==> config.mk <==
export PLATFORM = ihp-sg13g2
export DESIGN_NAME = puntuacion_multijugador
export DESIGN_NICKNAME = d
export VERILOG_FILES = /design/src/rtl/puntuacion_multijugador.sv
export SDC_FILE = /design/constraint.sdc
export NUM_CORES = 1
export LEC_CHECK = 0
export BUFFER_PORTS_ARGS = -buffer_cell sg13g2_buf_2
export CAP_MARGIN = 20
export CORE_MARGIN = 20
export CORE_UTILIZATION = 40
export DETAILED_ROUTE_END_ITERATION = 12
export GPL_TIMING_DRIVEN = 0
export MAX_ROUTING_LAYER = Metal4
export PLACE_DENSITY = 0.64
export SYNTH_ARGS = -nofsm -noshare
export SYNTH_HDL_FRONTEND = slang
export SYNTH_SLANG_ARGS = --single-unit
==> constraint.sdc <==
create_clock -name clk -period 5.1 [get_ports clk]
set_clock_uncertainty 0.15 [all_clocks]
set_input_delay 1.02 -clock clk [delete_from_list [all_inputs] [get_ports clk]]
set_output_delay 1.02 -clock clk [all_outputs]
set_load 0.02 [all_outputs]
==> src/rtl/puntuacion_multijugador.sv <==
// Multi-player song scorekeeper: saturating per-player accumulators, registered leader and best final score.
// Build option: define COMBO_MULT_EN to add 5-bit per-player combo counters driving an x1..x4 hit multiplier.
module puntuacion_multijugador #(
  parameter int WIDTH   = 13,
  parameter int PLAYERS = 2,
  parameter int JW      = $clog2(PLAYERS)
) (
  input  logic                     clk,
  input  logic                     standBy,
  input  logic                     iniciar,
  input  logic                     terminar,
  input  logic                     enable,
  input  logic                     fallo,
  input  logic [JW-1:0]            jugador,
  input  logic [WIDTH-1:0]         puntuacionEntrada,
  output logic [PLAYERS*WIDTH-1:0] puntuacionSalida,
  output logic [WIDTH-1:0]         record,
  output logic [JW-1:0]            ganador,
  output logic [PLAYERS-1:0]       desborde,
  output logic [1:0]               estado
);

  typedef enum logic [1:0] {
    ESPERA  = 2'd0,
    JUGANDO = 2'd1,
    FIN     = 2'd2
  } estadoT;

  estadoT             estadoQ, estadoD;
  logic               clearAll;
  logic               jugando;
  logic [PLAYERS-1:0] sel;
  logic [2:0]         mult;
  logic [WIDTH-1:0]   score  [PLAYERS];
  logic [WIDTH-1:0]   scoreD [PLAYERS];
  logic [PLAYERS-1:0] desbQ, desbD;
  logic [WIDTH-1:0]   recordQ, maxNext;
  logic [JW-1:0]      ganadorQ, lider;

  // NOTE: every variable written in an always_comb gets a default first, so no path can infer a latch.
  always_comb begin
    estadoD  = estadoQ;
    clearAll = 1'b0;
    case (estadoQ)
      ESPERA, FIN: if (iniciar) begin
        estadoD  = JUGANDO;
        clearAll = 1'b1;
      end
      JUGANDO: if (terminar) estadoD = FIN;
      default: estadoD = ESPERA;
    endcase
  end

  assign jugando = (estadoQ == JUGANDO);

  // Out-of-range indices simply match no player, so their strobes are dropped.
  always_comb begin
    sel = '0;
    for (int p = 0; p < PLAYERS; p++) sel[p] = ({1'b0, jugador} == (JW+1)'(p));
  end

`ifdef COMBO_MULT_EN
  logic [4:0] combo [PLAYERS];
  logic [4:0] comboSel;

  // Multiplier uses the combo before this hit; a simultaneous miss forces x1.
  always_comb begin
    comboSel = '0;
    for (int p = 0; p < PLAYERS; p++) if (sel[p]) comboSel = combo[p];
    mult = fallo ? 3'd1 : 3'd1 + {1'b0, comboSel[4:3]};
  end

  always_ff @(posedge clk) begin
    for (int p = 0; p < PLAYERS; p++) begin
      if (standBy || clearAll) begin
        combo[p] <= '0;
      end else if (jugando && sel[p]) begin
        if (fallo)                             combo[p] <= '0;
        else if (enable && combo[p] != 5'd31)  combo[p] <= combo[p] + 5'd1;
      end
    end
  end
`else
  // Without combo counters a miss carries no information.
  logic unusedFallo;
  assign unusedFallo = fallo;
  assign mult        = 3'd1;
`endif

  // Next scores, with three guard bits so any overflow of the WIDTH-bit range is visible.
  always_comb begin
    logic [WIDTH+2:0] suma;
    suma    = '0;
    maxNext = '0;
    desbD   = desbQ;
    for (int p = 0; p < PLAYERS; p++) begin
      scoreD[p] = score[p];
      suma      = {3'b000, score[p]} + ({3'b000, puntuacionEntrada} * (WIDTH+3)'(mult));
      if (clearAll) begin
        scoreD[p] = '0;
        desbD[p]  = 1'b0;
      end else if (jugando && enable && sel[p]) begin
        if (|suma[WIDTH+2:WIDTH]) begin
          scoreD[p] = '1;
          desbD[p]  = 1'b1;
        end else begin
          scoreD[p] = suma[WIDTH-1:0];
        end
      end
      if (scoreD[p] > maxNext) maxNext = scoreD[p];
    end
  end

  // Strict compare keeps the lowest index on ties.
  always_comb begin
    logic [WIDTH-1:0] best;
    best  = score[0];
    lider = '0;
    for (int p = 1; p < PLAYERS; p++) begin
      if (score[p] > best) begin
        best  = score[p];
        lider = JW'(p);
      end
    end
  end

  // NOTE: sequential state uses non-blocking assignments so every flop samples pre-edge values.
  always_ff @(posedge clk) begin
    if (standBy) begin
      estadoQ  <= ESPERA;
      desbQ    <= '0;
      recordQ  <= '0;
      ganadorQ <= '0;
      // NOTE: the score array is a bank of flops, not a RAM, so resetting every entry is legitimate.
      for (int p = 0; p < PLAYERS; p++) score[p] <= '0;
    end else begin
      estadoQ  <= estadoD;
      desbQ    <= desbD;
      ganadorQ <= lider;
      for (int p = 0; p < PLAYERS; p++) score[p] <= scoreD[p];
      if (jugando && terminar && (maxNext > recordQ)) recordQ <= maxNext;
    end
  end

  always_comb begin
    puntuacionSalida = '0;
    for (int p = 0; p < PLAYERS; p++) puntuacionSalida[p*WIDTH +: WIDTH] = score[p];
  end

  assign record   = recordQ;
  assign ganador  = ganadorQ;
  assign desborde = desbQ;
  assign estado   = estadoQ;

endmodule

==> ihp-sg13g2_excerpts/config.mk <==
# Excerpt of ihp-sg13g2/config.mk
# A value set with ?= is a default, which the design's own settings replace.
export DONT_USE_CELLS += \
sg13g2_lgcp_1 \
sg13g2_sighold \
sg13g2_slgcp_1 \
sg13g2_dfrbp_2
export CORE_MARGIN ?= 17.5
export PLACE_DENSITY ?= 0.65
export MIN_ROUTING_LAYER    ?= Metal2
export MAX_ROUTING_LAYER    ?= Metal5
==> ihp-sg13g2_excerpts/tech.lef <==
# Excerpt of ihp-sg13g2/lef/sg13g2_tech.lef
LAYER Metal1
  TYPE ROUTING ;
  DIRECTION HORIZONTAL ;
  PITCH 0.42 ;
  WIDTH 0.16 ;
END Metal1
LAYER Metal2
  TYPE ROUTING ;
  DIRECTION VERTICAL ;
  PITCH 0.48 ;
  WIDTH 0.20 ;
END Metal2
LAYER Metal3
  TYPE ROUTING ;
  DIRECTION HORIZONTAL ;
  PITCH 0.42 ;
  WIDTH 0.20 ;
END Metal3
LAYER Metal4
  TYPE ROUTING ;
  DIRECTION VERTICAL ;
  PITCH 0.48 ;
  WIDTH 0.20 ;
END Metal4
LAYER Metal5
  TYPE ROUTING ;
  DIRECTION HORIZONTAL ;
  PITCH 0.42 ;
  WIDTH 0.20 ;
END Metal5
# Excerpt of ihp-sg13g2/lef/sg13g2_stdcell.lef
SITE CoreSite
  CLASS CORE ;
  SIZE 0.48 BY 3.78 ;
END CoreSite
==> ihp-sg13g2_excerpts/setRC.tcl <==
# Excerpt of ihp-sg13g2/setRC.tcl
# kohm/um and pF/um, for estimates until the routed wires are extracted.
set_layer_rc -layer Metal2 -resistance 2.53519E-03 -capacitance 1.69121E-04
set_layer_rc -layer Metal3 -resistance 1.54329E-03 -capacitance 1.82832E-04
set_layer_rc -layer Metal4 -resistance 6.31424E-04 -capacitance 1.66454E-04
set_layer_rc -layer Metal5 -resistance 6.84051E-04 -capacitance 8.57431E-05
set_wire_rc -signal -resistance 2.07259E-03 -capacitance 1.73072E-04
set_wire_rc -clock -resistance 2.48603E-03 -capacitance 1.44812E-04
==> ihp-sg13g2_excerpts/cells.lib <==
/* Excerpt of the cell library that the flow read, with its values unchanged. Cells: for some kinds
   of gate, the type with the most total area after synthesis (run 1). Some cells of the worst setup
   path after synthesis (run 1) are included. Delay tables are given for some arcs of that path.
   Where several tables fit an arc's edges, the slowest sets its delay; tables that set no delay on
   this path are left out. Other cells, attributes and tables are omitted. */
/* ihp-sg13g2/lib/sg13g2_stdcell_typ_1p20V_25C.lib */
library (sg13g2_stdcell_typ_1p20V_25C) {
  delay_model : table_lookup;
  capacitive_load_unit (1,pf);
  leakage_power_unit : "1pW";
  time_unit : "1ns";
  voltage_unit : "1V";
  input_threshold_pct_fall : 50;
  input_threshold_pct_rise : 50;
  nom_temperature : 25;
  nom_voltage : 1.2;
  output_threshold_pct_fall : 50;
  output_threshold_pct_rise : 50;
  slew_lower_threshold_pct_fall : 20;
  slew_lower_threshold_pct_rise : 20;
  slew_upper_threshold_pct_fall : 80;
  slew_upper_threshold_pct_rise : 80;
  operating_conditions (sg13g2_stdcell_typ_1p20V_25C) {
    process : 1;
    temperature : 25;
    voltage : 1.2;
  }
  lu_table_template (TIMING_DELAY_7x7ds1) {
    variable_1 : input_net_transition;
    variable_2 : total_output_net_capacitance;
  }
  cell (sg13g2_a221oi_1) {
    area : 14.5152;
    pin (Y) {
      direction : "output";
      function : "!((A1*A2)+(B1*B2)+C1)";
      timing () {
        related_pin : "B1";
        timing_sense : negative_unate;
        timing_type : combinational;
        when : "(A1 * !A2 * B2 * !C1)";
        cell_fall (TIMING_DELAY_7x7ds1) {
          index_1 ("0.0186, 0.0966, 0.174, 0.3294, 0.6408, 1.263, 2.5074");
          index_2 ("0.001, 0.0234, 0.039, 0.0648, 0.108, 0.18, 0.3");
          values ( \
            "0.0456987, 0.140543, 0.204977, 0.311165, 0.488858, 0.783945, 1.27583", \
            "0.0772352, 0.182867, 0.247744, 0.354006, 0.531577, 0.826971, 1.31864", \
            "0.0973099, 0.22022, 0.288454, 0.39594, 0.573366, 0.868583, 1.36089", \
            "0.125271, 0.279726, 0.35872, 0.474954, 0.656384, 0.951571, 1.4426", \
            "0.164035, 0.369101, 0.468489, 0.607673, 0.810948, 1.11896, 1.61198", \
            "0.214233, 0.495308, 0.626451, 0.807252, 1.05676, 1.41303, 1.94152", \
            "0.276867, 0.662791, 0.844992, 1.08689, 1.41815, 1.86809, 2.49803" \
          );
        }
      }
    }
    pin (A1) {
      direction : "input";
      capacitance : 0.00296655;
    }
    pin (A2) {
      direction : "input";
      capacitance : 0.00300247;
    }
    pin (B1) {
      direction : "input";
      capacitance : 0.00292453;
    }
    pin (B2) {
      direction : "input";
      capacitance : 0.00302059;
    }
    pin (C1) {
      direction : "input";
      capacitance : 0.0028559;
    }
  }
  cell (sg13g2_dfrbpq_1) {
    area : 48.9888;
    cell_leakage_power : 510.516;
    pin (Q) {
      direction : "output";
      function : "IQ";
    }
    pin (CLK) {
      direction : "input";
      capacitance : 0.00276968;
    }
    pin (D) {
      direction : "input";
      capacitance : 0.00141962;
    }
    pin (RESET_B) {
      direction : "input";
      capacitance : 0.00508666;
    }
    ff (IQ,IQN) {
      clear : "RESET_B'";
      clocked_on : "CLK";
      next_state : "D";
    }
  }
  cell (sg13g2_nor2_1) {
    area : 7.2576;
    cell_leakage_power : 82.9235;
    pin (Y) {
      direction : "output";
      function : "!(A+B)";
      timing () {
        related_pin : "A";
        timing_sense : negative_unate;
        timing_type : combinational;
        cell_fall (TIMING_DELAY_7x7ds1) {
          index_1 ("0.0186, 0.0966, 0.174, 0.3294, 0.6408, 1.263, 2.5074");
          index_2 ("0.001, 0.0234, 0.039, 0.0648, 0.108, 0.18, 0.3");
          values ( \
            "0.025147, 0.0766595, 0.111257, 0.168277, 0.263659, 0.422567, 0.687349", \
            "0.0514367, 0.123247, 0.160424, 0.218452, 0.313842, 0.472716, 0.7375", \
            "0.0665129, 0.158645, 0.202051, 0.265063, 0.362905, 0.521918, 0.786488", \
            "0.0866908, 0.21205, 0.267323, 0.343777, 0.45335, 0.618683, 0.883989", \
            "0.113926, 0.290583, 0.365769, 0.466, 0.602317, 0.793894, 1.07699", \
            "0.148626, 0.400171, 0.507214, 0.64446, 0.829718, 1.07396, 1.41199", \
            "0.191444, 0.541828, 0.697173, 0.897456, 1.15292, 1.49153, 1.93182" \
          );
        }
      }
    }
    pin (A) {
      direction : "input";
      capacitance : 0.00304068;
    }
    pin (B) {
      direction : "input";
      capacitance : 0.00291906;
    }
  }
  cell (sg13g2_o21ai_1) {
    area : 9.072;
    cell_leakage_power : 126.64;
    pin (Y) {
      direction : "output";
      function : "!((A1+A2)*B1)";
      timing () {
        related_pin : "A1";
        timing_sense : negative_unate;
        timing_type : combinational;
        cell_rise (TIMING_DELAY_7x7ds1) {
          index_1 ("0.0186, 0.0966, 0.174, 0.3294, 0.6408, 1.263, 2.5074");
          index_2 ("0.001, 0.0234, 0.039, 0.0648, 0.108, 0.18, 0.3");
          values ( \
            "0.0668415, 0.223627, 0.330984, 0.508018, 0.804765, 1.29807, 2.12143", \
            "0.0953483, 0.256032, 0.363672, 0.540956, 0.837477, 1.33134, 2.15476", \
            "0.113884, 0.283765, 0.391799, 0.569293, 0.86581, 1.36012, 2.18272", \
            "0.14018, 0.334521, 0.447091, 0.626565, 0.923634, 1.41808, 2.24234", \
            "0.177062, 0.419033, 0.545726, 0.737104, 1.04045, 1.5361, 2.35958", \
            "0.230108, 0.545586, 0.69841, 0.92049, 1.25197, 1.76604, 2.59242", \
            "0.311662, 0.729801, 0.929623, 1.20332, 1.59581, 2.17108, 3.04503" \
          );
        }
      }
    }
    pin (A1) {
      direction : "input";
      capacitance : 0.00337155;
    }
    pin (A2) {
      direction : "input";
      capacitance : 0.0033406;
    }
    pin (B1) {
      direction : "input";
      capacitance : 0.00320963;
    }
  }
}
Yosys cells after proc, flatten, opt, wreduce, memory -nomap -nowiden
Memory sizes are Yosys's and may differ from the RTL's.
Index checks and enable logic that the tools add are counted.
- register bits after elaboration: 18
- bits in writable memories: 26
- bits of input ports: 20
- output and inout port bits: 44
- word-level logic and storage cells: 51
- memories: 1
- $add $sub $neg: 2
- order comparisons: 4
- equality and inequality tests: 4
- muxes and demuxes: 19
- bitwise gates (word level): 3
- reduce and logical (&&, ||, !) cells: 13
- memories (name ; depth ; width ; rd ports ; clocked after Yosys merged registers in ; wr ports ; line ; text):
    score ; 2 ; 13 ; 2 ; 0 ; 2 ; 34 ; logic [WIDTH-1:0] score [PLAYERS];
- operators by type and width (cell ; number):
    two-way mux 13 bit ; 10
    greater-than comparator 13 bit ; 3
    adder 13 x 13 -> 14 bit ; 2
    greater-than comparator 13 x 1 -> 1 bit (second input constant) ; 1
    two-way mux 1 bit ; 6
    AND reduction 2 bit ; 3
    OR reduction 3 bit ; 2
    logical AND 1 bit ; 5
    two-way mux 2 bit ; 2
    != test 2 bit (second input constant) ; 2
    one-hot mux 2 bit (2 select lines) ; 1
    OR reduction 2 bit ; 2
    == test 2 x 1 -> 1 bit (second input constant) ; 1
    == test 2 bit (second input constant) ; 1
    zero test 2 bit ; 1
    OR 1 bit ; 2
    inverter 1 bit ; 1

Depth between registers and ports, before layout
Gate-level depths: netlist (run 1).
An unclocked memory read counts as a cell.
- depth after elaboration: 12
- gate-level depth with buffers: 27
- mapped depth without buffers: 19

Least setup slack after synthesis (run 1)
Ideal clock, no wire load.
- path kind: input port to flip-flop
- from: input puntuacionEntrada[5]
- to: register recordQ[11], in the netlist record[11]
- library setup time: 122 ps
- data arrival time: 4043 ps
- required time: 4828 ps
- path slack: 786 ps
- stages: 26
- path buffers: 7
- cells stage by stage: buf_2 buf_2 nor2_1 or3_1 or4_1 and3_1 o21ai_1 buf_2 a221oi_1 nor4_1 a21o_1 buf_1 xor2_1 o21ai_1 nand4_1 o21ai_1 buf_8 buf_16 mux2_2 a221oi_1 nand4_1 nor4_2 nor3_2 nand2_2 buf_8 mux2_1
- longest elaborated chain between the ends: 11
- elaborated cells between the ends (all ways): 16
- classes of those cells: add/sub: 2; order compare: 3; mux: 8; reduce/logical: 3
- ends and longest elaborated chain (what ; line ; text):
    start: declaration ; 15 ; input logic [WIDTH-1:0] puntuacionEntrada,
    adder 13 x 13 -> 14 bit ; 98 ; suma = {3'b000, score[p]} + ({3'b000, puntuacionEntrada} * (WIDTH+3)'(mult));
    OR reduction 3 bit ; 103 ; if (|suma[WIDTH+2:WIDTH]) begin
    two-way mux 13 bit ; 103 ;
    two-way mux 13 bit ; 102 ; end else if (jugando && enable && sel[p]) begin
    two-way mux 13 bit ; 99 ; if (clearAll) begin
    greater-than comparator 13 x 1 -> 1 bit ; 110 ; if (scoreD[p] > maxNext) maxNext = scoreD[p];
    two-way mux 13 bit ; 110 ;
    greater-than comparator 13 bit ; 110 ;
    two-way mux 13 bit * ; 110 ;
    greater-than comparator 13 bit ; 141 ; if (jugando && terminar && (maxNext > recordQ)) recordQ <= maxNext;
    logical AND 1 bit ; 141 ;
    end signal: assignment ; 141 ;
    end: declaration ; 37 ; logic [WIDTH-1:0] recordQ, maxNext;
Mark *: on every way between the ends. The rest lies on a longest branch, timed or not.
A chain may end at the register's enable or synchronous reset.

Worst setup path after layout (run 1)
- from: input puntuacionEntrada[9]
- to: register recordQ[9], in the netlist record[9]
Same word-level chain as after synthesis.

Cells and area after synthesis (run 1), for the excerpt's cell types
- cells by type (cell ; number ; area of all instances (um^2)):
    dfrbpq_1 ; 44 ; 2155.5
    nor2_1 ; 121 ; 878.2
    o21ai_1 ; 61 ; 553.4
    a221oi_1 ; 28 ; 406.4
    types not in the excerpt (39) ; 582 ; 6438.5
    all cells ; 836 ; 10432.0

Slew, load and delay along the worst setup path after synthesis (run 1)
Ideal clock, no wire load.
- path kind: input port to flip-flop
- arrival at the input port: 1.0200 ns
- arc by arc (cell ; pins ; edge in and out ; slew at the input (ns) ; fanout ; output load (pF) ; cell delay (ns) ; arrival at the output (ns)):
    buf_2 ; A to X ; rise to rise ; 0.0000 ; 5 ; 0.0175 ; 0.0723 ; 1.0923
    buf_2 ; A to X ; rise to rise ; 0.0464 ; 10 ; 0.0307 ; 0.1151 ; 1.2074
    nor2_1 ; A to Y ; rise to fall ; 0.0732 ; 5 ; 0.0137 ; 0.0809 ; 1.2882
    or3_1 ; C to X ; fall to fall ; 0.0721 ; 2 ; 0.0051 ; 0.1462 ; 1.4345
    or4_1 ; A to X ; fall to fall ; 0.0410 ; 2 ; 0.0054 ; 0.2109 ; 1.6453
    and3_1 ; A to X ; fall to fall ; 0.0502 ; 2 ; 0.0066 ; 0.0887 ; 1.7340
    o21ai_1 ; A1 to Y ; fall to rise ; 0.0334 ; 1 ; 0.0027 ; 0.0840 ; 1.8180
    buf_2 ; A to X ; rise to rise ; 0.0691 ; 8 ; 0.0235 ; 0.1151 ; 1.9331
    a221oi_1 ; B1 to Y ; rise to fall ; 0.0601 ; 1 ; 0.0030 ; 0.0716 ; 2.0047
    nor4_1 ; A to Y ; fall to rise ; 0.0710 ; 1 ; 0.0028 ; 0.1549 ; 2.1596
    a21o_1 ; A2 to X ; rise to rise ; 0.1129 ; 1 ; 0.0023 ; 0.1271 ; 2.2868
    buf_1 ; A to X ; rise to rise ; 0.0271 ; 4 ; 0.0147 ; 0.0936 ; 2.3804
    [... 2 more ...] ; -- ; -- ; -- ; -- ; -- ; -- ; --
    nand4_1 ; D to Y ; rise to fall ; 0.0751 ; 2 ; 0.0063 ; 0.1442 ; 2.6915
    o21ai_1 ; A1 to Y ; fall to rise ; 0.1120 ; 1 ; 0.0087 ; 0.1550 ; 2.8465
    buf_8 ; A to X ; rise to rise ; 0.1271 ; 5 ; 0.0413 ; 0.1196 ; 2.9660
    buf_16 ; A to X ; rise to rise ; 0.0384 ; 10 ; 0.0484 ; 0.0750 ; 3.0410
    mux2_2 ; S to X ; rise to fall ; 0.0268 ; 3 ; 0.0087 ; 0.1766 ; 3.2176
    a221oi_1 ; A2 to Y ; fall to rise ; 0.0456 ; 2 ; 0.0062 ; 0.1757 ; 3.3933
    nand4_1 ; B to Y ; rise to fall ; 0.1469 ; 1 ; 0.0054 ; 0.1463 ; 3.5397
    nor4_2 ; D to Y ; fall to rise ; 0.1094 ; 1 ; 0.0057 ; 0.1182 ; 3.6579
    nor3_2 ; A to Y ; rise to fall ; 0.1188 ; 1 ; 0.0055 ; 0.0692 ; 3.7272
    nand2_2 ; B to Y ; fall to rise ; 0.0431 ; 4 ; 0.0240 ; 0.0682 ; 3.7953
    buf_8 ; A to X ; rise to rise ; 0.0652 ; 10 ; 0.0510 ; 0.0982 ; 3.8935
    mux2_1 ; S to X ; rise to fall ; 0.0403 ; 1 ; 0.0014 ; 0.1492 ; 4.0427
- data arrival time: 4.0427 ns
- required time: 4.8282 ns
- path slack: 0.7855 ns

==> results.md, run 1 <==
- Outcome: finished clean
- Area of the core region: ~0.026 mm^2
- Slowest cell on the critical path: a221oi_1
- Metal2 Use GR: 0.235
- Core Rows: between 40 and 50
- N_taps: 0
- Power consumption: about 0.00093 W
- Number of DRC markers in iteration 0: 450
- Post-synthesis cell count: 836
- Max-cap violations: 0
- Worst hold slack across all endpoints: 0.128 ns
- Xor and xnor fraction of the mapped netlist area: 0.0501
- Number of vias per cell: between 6 and 7
- Primary FF master, synth: dfrbpq_1
- Element type at the critical path end: register
- Initial antenna violation count: 0
- Global placement routability congestion: roughly 0.61
- Diode count: 0
- Clock sink count: 44
- Register area share after synthesis: 0.207
- Later-pin clock latency in the skew report: approximately 0.19 ns
- Overall die area: around 0.04 mm^2
- Metal3 demand-to-capacity share in global routing: 0.148
- Final worst path period share: 0.973
- Clock root buffer master: buf_8
- Hold_buf cts: 0
- Critical Path Fanout Max: 8
- Net count reported at finish: between 1,000 and 1,500
- Total power density per cell area: around 77 mW/mm^2
- Synth Register Bits: 44
- Pins over their fanout limit: 0
- Post-DP HPWL: 23.2 mm
- Critical path buffers and inverters: 11
- Number of CTS-inserted buffers: 9
- Antenna viol nets, final: 0
- Combinational family with the most area after synthesis: simple AND/OR/NAND/NOR gates
- Clock tree from TritonCTS: done
- Longest individual stage delay on the worst path: between 0.2 and 0.25 ns
- H-Tree Level Count: 3
- Instance area after placement: approximately 0.012 mm^2
- Leakage: 887 nW
- Post-route setup slack: roughly 0.14 ns
- Final count of hold timing violations: 0
- Slew @ Worst Pin: 0.353 ns
- Worst-case setup slack after placement: -0.618 ns
- GR Layer Usage Metal4: 0.000993
- Via count of the first global-routing pass: 6,345
- Layout cell share with drive strength beyond 1: 0.184
- Number of buffers on the longest clock path: 2
- Req. time, crit path: between 5 and 6 ns
- CP startpoint kind: input port
- Count leader, synth: nor2_1
- Overall die height: between 200 and 250 um
- Global routing's busiest layer: Metal2
- Count of port buffers added during placement: 52
- Finished layout cell area: about 0.012 mm^2
- Die Span X: ~200 um
- Top-Level Pins: 64
- Number of warning messages in the yosys log: 1
- Crit path DAT: 4.88 ns
- Commonest cells in the netlist: 121 x nor2_1, 61 x o21ai_1, 56 x nand2_1
- Final Max Tran Viols: 0
- Count of different cell masters after synthesis: between 40 and 50
- Mean routed wirelength per cell: roughly 28 um
- Final wirelength: roughly 29 mm
- Area contributors post-synth: dfrbpq_1 21%, nor2_1 8.4%, o21ai_1 5.3%, a21oi_1 4.3%, a221oi_1 3.9%
- Multiplexer fraction of the synthesized cell area: 0.0637
- Time the final worst path needs with I/O delays and setup: around 5 ns
- Final setup vio count: 0
- Via count of the routed design: 6,515
- Total congestion overflow: 0
- DRC violations left: 0
- Cell type with the largest total area after synthesis: dfrbpq_1
- Overall routing resource usage: 0.130
- Starting Density: 0.407
- Combined area of all synthesized cells: 0.0104 mm^2
- Average size of a mapped cell: roughly 12 um^2
- Largest delay contributor family on the critical path: buffers and inverters
- Global-route wire length before repair: 42.7 mm
- Critical path type: in2reg
- Pre-antenna DRT Iters: 4
- Proportion of netlist area held by the largest area contributor: 0.207
- Max-slew headroom at the worst pin: 0.859
- Pin count of the biggest net entering global routing: 9
- Post-synthesis compound-gate area fraction: 0.201
- Setup repair after global routing missed its margin: no
- Worst VDD drop: 2.08 mV
- Layout Area Growth over Synthesis: 16.1%
- F_max: between 200 and 250 MHz
- Cell seen most often among critical-path stages: buf_2
- Post-CTS clock slew at the launch and capture registers of the worst setup and hold paths: approximately 0.03 ns
- Basic-gate share of the synthesized area counting and, or, nand and nor cells: 0.350
- Hold crit path type: reg2reg
## worst paths after layout
| path | start | endpoint | slack (ns) | depth (start not counted) |
|---|---|---|---|---|
| max | puntuacionEntrada[9] | record[9] | 0.14 | 30 |
| min | desborde[1] | desborde[1] | 0.13 | 2 |
| max reg2reg | score[0][18] | record[9] | 0.65 | 27 |
| min reg2reg | desborde[1] | desborde[1] | 0.13 | 2 |
## sequential cells by signal, indices dropped and copies added, names as in the netlist
register and count:
desborde 2, record 13, score 26, ganador 1, estado 2
## worst min-delay path, cell delays in order, from the launching register on
cell and delay [ns]:
dfrbpq_1 0.17, a21oi_1 0.04, nor2_1 0.03
## cells by family (layout without fill, tap and decap cells)
| kind of cell | after synthesis | after routing |
|---|---|---|
| simple gates | 398 | 398 |
| compound gates | 195 | 195 |
| buf+inv | 127 | 260 |
| flops | 44 | 44 |
| xor+xnor | 36 | 36 |
| mux | 35 | 35 |
| other cells | 1 | 44 |
## area by class of cell
type / instances / area [um^2]
plain buffers: 89 / 1130
clock buffers: 9 / 212
clock inverters: 4 / 21.8
fillers: 1674 / 13500
inverters: 36 / 198
multi-input cells: 664 / 7020
flip-flops and latches: 44 / 2160
tie cells: 44 / 319
repair buffers: 122 / 1060
## per-layer routing
| layer | routed length (um) | up-vias |
|---|---|---|
| Metal5 | 0 | - |
| Metal4 | 1440 | 0 |
| Metal3 | 12600 | 235 |
| Metal2 | 14600 | 3034 |
| Metal1 | - | 3246 |
## cell usage in the layout (no fill, tap or decap), types with 23 or more instances in the layout
cell type  instances
nor2_1           118
buf_2             87
buf_1             85
o21ai_1           61
nand2_1           52
a21oi_1           48
dfrbpq_1          44
tiehi             44
inv_1             39
a21o_1            30
a221oi_1          28
buf_8             26
and2_1            25
nor2b_1           24
nand3_1           23
## metrics by stage
stage,instances,TNS (ns),util
2_1_floorplan,879,0,-
3_3_place_gp,931,0,0.438
3_5_place_dp,972,-6.27,0.450
4_1_cts,989,0,0.462
5_1_grt,1012,0,0.473
6_report,1012,0,0.473
## repair_timing
item / 4_1_cts / 5_1_grt
resized for setup: 10 / 29
endpoints found under the setup margin: 13 / 13
gates cloned: 0 / 0
endpoints found under the hold margin: 0 / 0
pin swaps: 6 / 21
setup buffers: 4 / 25
## power by group
part / switching (W) / internal (W) / total, W
Combinational: 0.000116 / 0.000104 / 0.000220
Sequential: 0.00000178 / 0.000472 / 0.000474
Clock: 0.000101 / 0.000132 / 0.000234
(Power assumes the default switching activity.)
==> run 2, diff against run 1 <==
--- a/config.mk
+++ b/config.mk
@@ -5,14 +5,14 @@
 export SDC_FILE = /design/constraint.sdc
 export NUM_CORES = 1
 export LEC_CHECK = 0
+export ABC_AREA = 1
 export BUFFER_PORTS_ARGS = -buffer_cell sg13g2_buf_2
 export CAP_MARGIN = 20
-export CORE_MARGIN = 20
 export CORE_UTILIZATION = 40
 export DETAILED_ROUTE_END_ITERATION = 12
 export GPL_TIMING_DRIVEN = 0
 export MAX_ROUTING_LAYER = Metal4
-export PLACE_DENSITY = 0.64
+export PLACE_DENSITY = 0.66
 export SYNTH_ARGS = -nofsm -noshare
 export SYNTH_HDL_FRONTEND = slang
 export SYNTH_SLANG_ARGS = --single-unit
==> results.md, run 2 <==
- Req. time, crit path: 5.08 ns (+0.07 ns)
- Crit path DAT: 4.74 ns (-0.14 ns)
- Post-synthesis cell count: 649 (-22%)
- Final wirelength: 17.3 mm (-39%)
- Instance area after placement: 0.00849 mm^2 (-26%)
- Final setup vio count: 0 (unchanged)
- Post-synthesis compound-gate area fraction: 0.106 (-0.0946)
- RR Endpoint: record[4]
- Commonest cells after routing, fill and taps aside: 118 x nand2_1, 96 x inv_1, 75 x nor2_1
- Fraction of power consumed by combinational cells: 0.340 (+0.103)
- Number of DRC markers in iteration 0: 293 (-35%)
- F_max: 210 MHz (+4.3%)
- Clock tree from TritonCTS: done
- Combined area of all synthesized cells: 0.00753 mm^2 (-28%)
- Final Max Tran Viols: 0 (unchanged)
- Startpoint of the worst register-to-register path: score[0][0]
- Post-CTS clock slew at the launch and capture registers of the worst setup and hold paths: 0.05 ns (+0.02 ns)
- Design internal power: 0.000708 W (about the same)
- Worst Hold Endpoint: desborde[1]
- Count leader, synth: nand2_1
- Overall routing resource usage: 0.109 (-0.0205)
- Via count of the routed design: 4,306 (-34%)
- Final worst path period share: 0.933 (-0.0402)
- Top-Level Pins: 64 (unchanged)
- Number of vias per cell: 5.34 (-17%)
- Slew @ Worst Pin: 0.281 ns (-0.0720 ns)
- Leakage: 606 nW (-32%)
- Global placement routability congestion: 0.589 (-3.8%)
- Multiplexer fraction of the synthesized cell area: 0 (-0.0637)
- Power consumption: 0.000997 W (+7.4%)
- Layout Area Growth over Synthesis: 18.3%
- Global-route wire length before repair: 26.8 mm (-37%)
- Element type at the critical path end: register
- Cell type with the largest total area after synthesis: dfrbpq_1
- Combinational family with the most area after synthesis: simple AND/OR/NAND/NOR gates
- Net count reported at finish: 824 (-20%)
- Worst Hold Path Cells: 2 (unchanged)
- Count of different cell masters after synthesis: 34 (-21%)
- Post-DP HPWL: 14.2 mm (-39%)
- Xor and xnor fraction of the mapped netlist area: 0.0578 (+0.00774)
- Pin count of the biggest net entering global routing: 9 (unchanged)
- Overall die height: 172 um (-15%)
- Total congestion overflow: 0 (unchanged)
- Initial antenna violation count: 0 (unchanged)
- Final count of hold timing violations: 0 (unchanged)
- Mean routed wirelength per cell: 21.5 um (-24%)
- Register area share after synthesis: 0.286 (+0.0797)
- Count of port buffers added during placement: 61 (+17%)
- Filler cell count: 1,167 (-30%)
- Primary FF master, synth: dfrbpq_1
- HP Start: desborde[1]
- Longest individual stage delay on the worst path: 0.18 ns (-0.05 ns)
- Area contributors post-synth: dfrbpq_1 29%, nand2_1 11%, nand2_2 8.5%, nor2_1 7.3%, inv_1 6.7%
- Max-cap violations: 0 (unchanged)
- Commonest non-fill, non-tap cell in the layout: nand2_1
- Register containing the most flip-flops in the final layout: score
- Number of buffers on the longest clock path: 2 (unchanged)
- Number of CTS-inserted buffers: 9 (unchanged)
- Layout cell share with drive strength beyond 1: 0.236 (+0.0519)
- Core Util, Final: 0.492 (+0.0193)
- Worst VDD drop: 2.09 mV (+0.31%)
- Antenna viol nets, final: 0 (unchanged)
- Critical path type: in2reg
- Critical Path Fanout Max: 8 (unchanged)
- Cell count after placement: 766 (-21%)
- Via count of the first global-routing pass: 4,380 (-31%)
- Clock network power share: 0.154 (-0.098)
- Diode count: 0 (unchanged)
- Max reg flops: 26 (unchanged)
- Hold_buf cts: 0 (unchanged)
- Core Rows: 35 (-17%)
- Area of the core region: 0.0181 mm^2 (-29%)
- Sequential power share: 0.506 (-0.005)
- Pre-antenna DRT Iters: 4 (unchanged)
- Proportion of netlist area held by the largest area contributor: 0.286 (+0.0797)
- Finished layout cell area: 0.00891 mm^2 (-26%)
- Total power density per cell area: 112 mW/mm^2 (+46%)
- Commonest cells in the netlist: 119 x nand2_1, 92 x inv_1, 76 x nor2_1
- Register-to-register path setup slack: 0.94 ns (+0.29 ns)
- Final Non-Filler Cells: 806 (-20%)
- Sw frac: 0.289 (+0.0530)
- Pins over their fanout limit: 0 (unchanged)
- Cell seen most often among critical-path stages: nand2_2
- Basic-gate share of the synthesized area counting and, or, nand and nor cells: 0.443 (+0.0930)
- Net switching power of the design: 0.000288 W (+31%)
- Die Span X: 172 um (-15%)
- Clock sink count: 44 (unchanged)
- N_taps: 0 (unchanged)
- R2r worst-path depth: 43 (+59%)
- Number of warning messages in the yosys log: 1 (unchanged)
- Synth Register Bits: 44 (unchanged)
- Max-slew headroom at the worst pin: 0.888 (+0.0287)
- Hold crit path type: reg2reg
- H-Tree Level Count: 3 (unchanged)
- Average size of a mapped cell: 11.6 um^2 (-7.0%)
- CP startpoint kind: input port
- Time the final worst path needs with I/O delays and setup: 4.76 ns (-0.205 ns)
- Outcome: finished clean
- DRC violations left: 0 (unchanged)
- Overall die area: 0.0297 mm^2 (-27%)
- Clock root buffer master: buf_4
- Slowest cell on the critical path: nand3b_1
- Starting Density: 0.416 (+0.00859)
- Later-pin clock latency in the skew report: 0.24 ns (+0.05 ns)
-- run 2: worst max-delay path, delay by kind of cell --
kind | cells | cell delay (ns)
buffers and inverters | 8 | 0.77
AND/OR/NAND/NOR | 32 | 2.41
AO/OA/AOI/OAI | 4 | 0.51
-- run 2: worst max-delay path by stage --
stage | from | to | cells past startpoint
finish | puntuacionEntrada[0] | record[4] | 44
global route | puntuacionEntrada[0] | record[4] | 43
CTS | puntuacionEntrada[0] | record[11] | 46
detailed placement | puntuacionEntrada[0] | record[11] | 43
global placement | puntuacionEntrada[0] | record[5] | 46
floorplan | puntuacionEntrada[0] | record[5] | 46
-- run 2: power groups by stage --
stage	registers, W	logic (W)	clock network (W)
after floorplan	0.000520	0.000234	0
after global placement	0.000511	0.000306	0
after detailed placement	0.000512	0.000322	0
after CTS	0.000505	0.000324	0.000157
after global routing	0.000507	0.000371	0.000172
final	0.000505	0.000339	0.000154
-- run 2: stage by stage --
step / worst slack, ns / setup TNS, ns / hold slack, ns
3_3_place_gp: 0.300 / 0 / 0.158
4_1_cts: 0.0343 / 0 / 0.174
6_report: 0.343 / 0 / 0.164
5_1_grt: -0.0583 / -0.344 / 0.198
3_5_place_dp: -0.462 / -5.15 / 0.161
2_1_floorplan: 0.979 / 0 / 0.182
-- run 2: cell type report --
class / instances / area, um^2 / area share
multi-input cells: 488 / 4590 / 0.516
clock buffers: 9 / 131 / 0.0147
clock inverters: 4 / 21.8 / 0.00244
tie cells: 44 / 319 / 0.0358
flip-flops and latches: 44 / 2160 / 0.242
repair buffers: 102 / 900 / 0.101
inverters: 100 / 577 / 0.0648
plain buffers: 15 / 212 / 0.0238
-- run 2: logic make-up after synthesis --
kind of cell              Yosys count
xor gates and xnor gates           30
AOI/OAI and AO/OA                  81
other                               1
buffers and inverters             116
and+or+nand+nor                   377
DFF                                44
-- run 2: timing repair --
item,4_1_cts,5_1_grt
resized for setup,2,12
setup buffers,0,28
pin swaps,0,12
endpoints found under the setup margin,11,13
-- run 2: layer usage --
layer   GRT usage  part of all wire  routed length, um
Metal3      0.124              0.43               7440
Metal5          -                 0                  0
Metal2      0.199              0.54               9410
Metal4          0             0.027                459
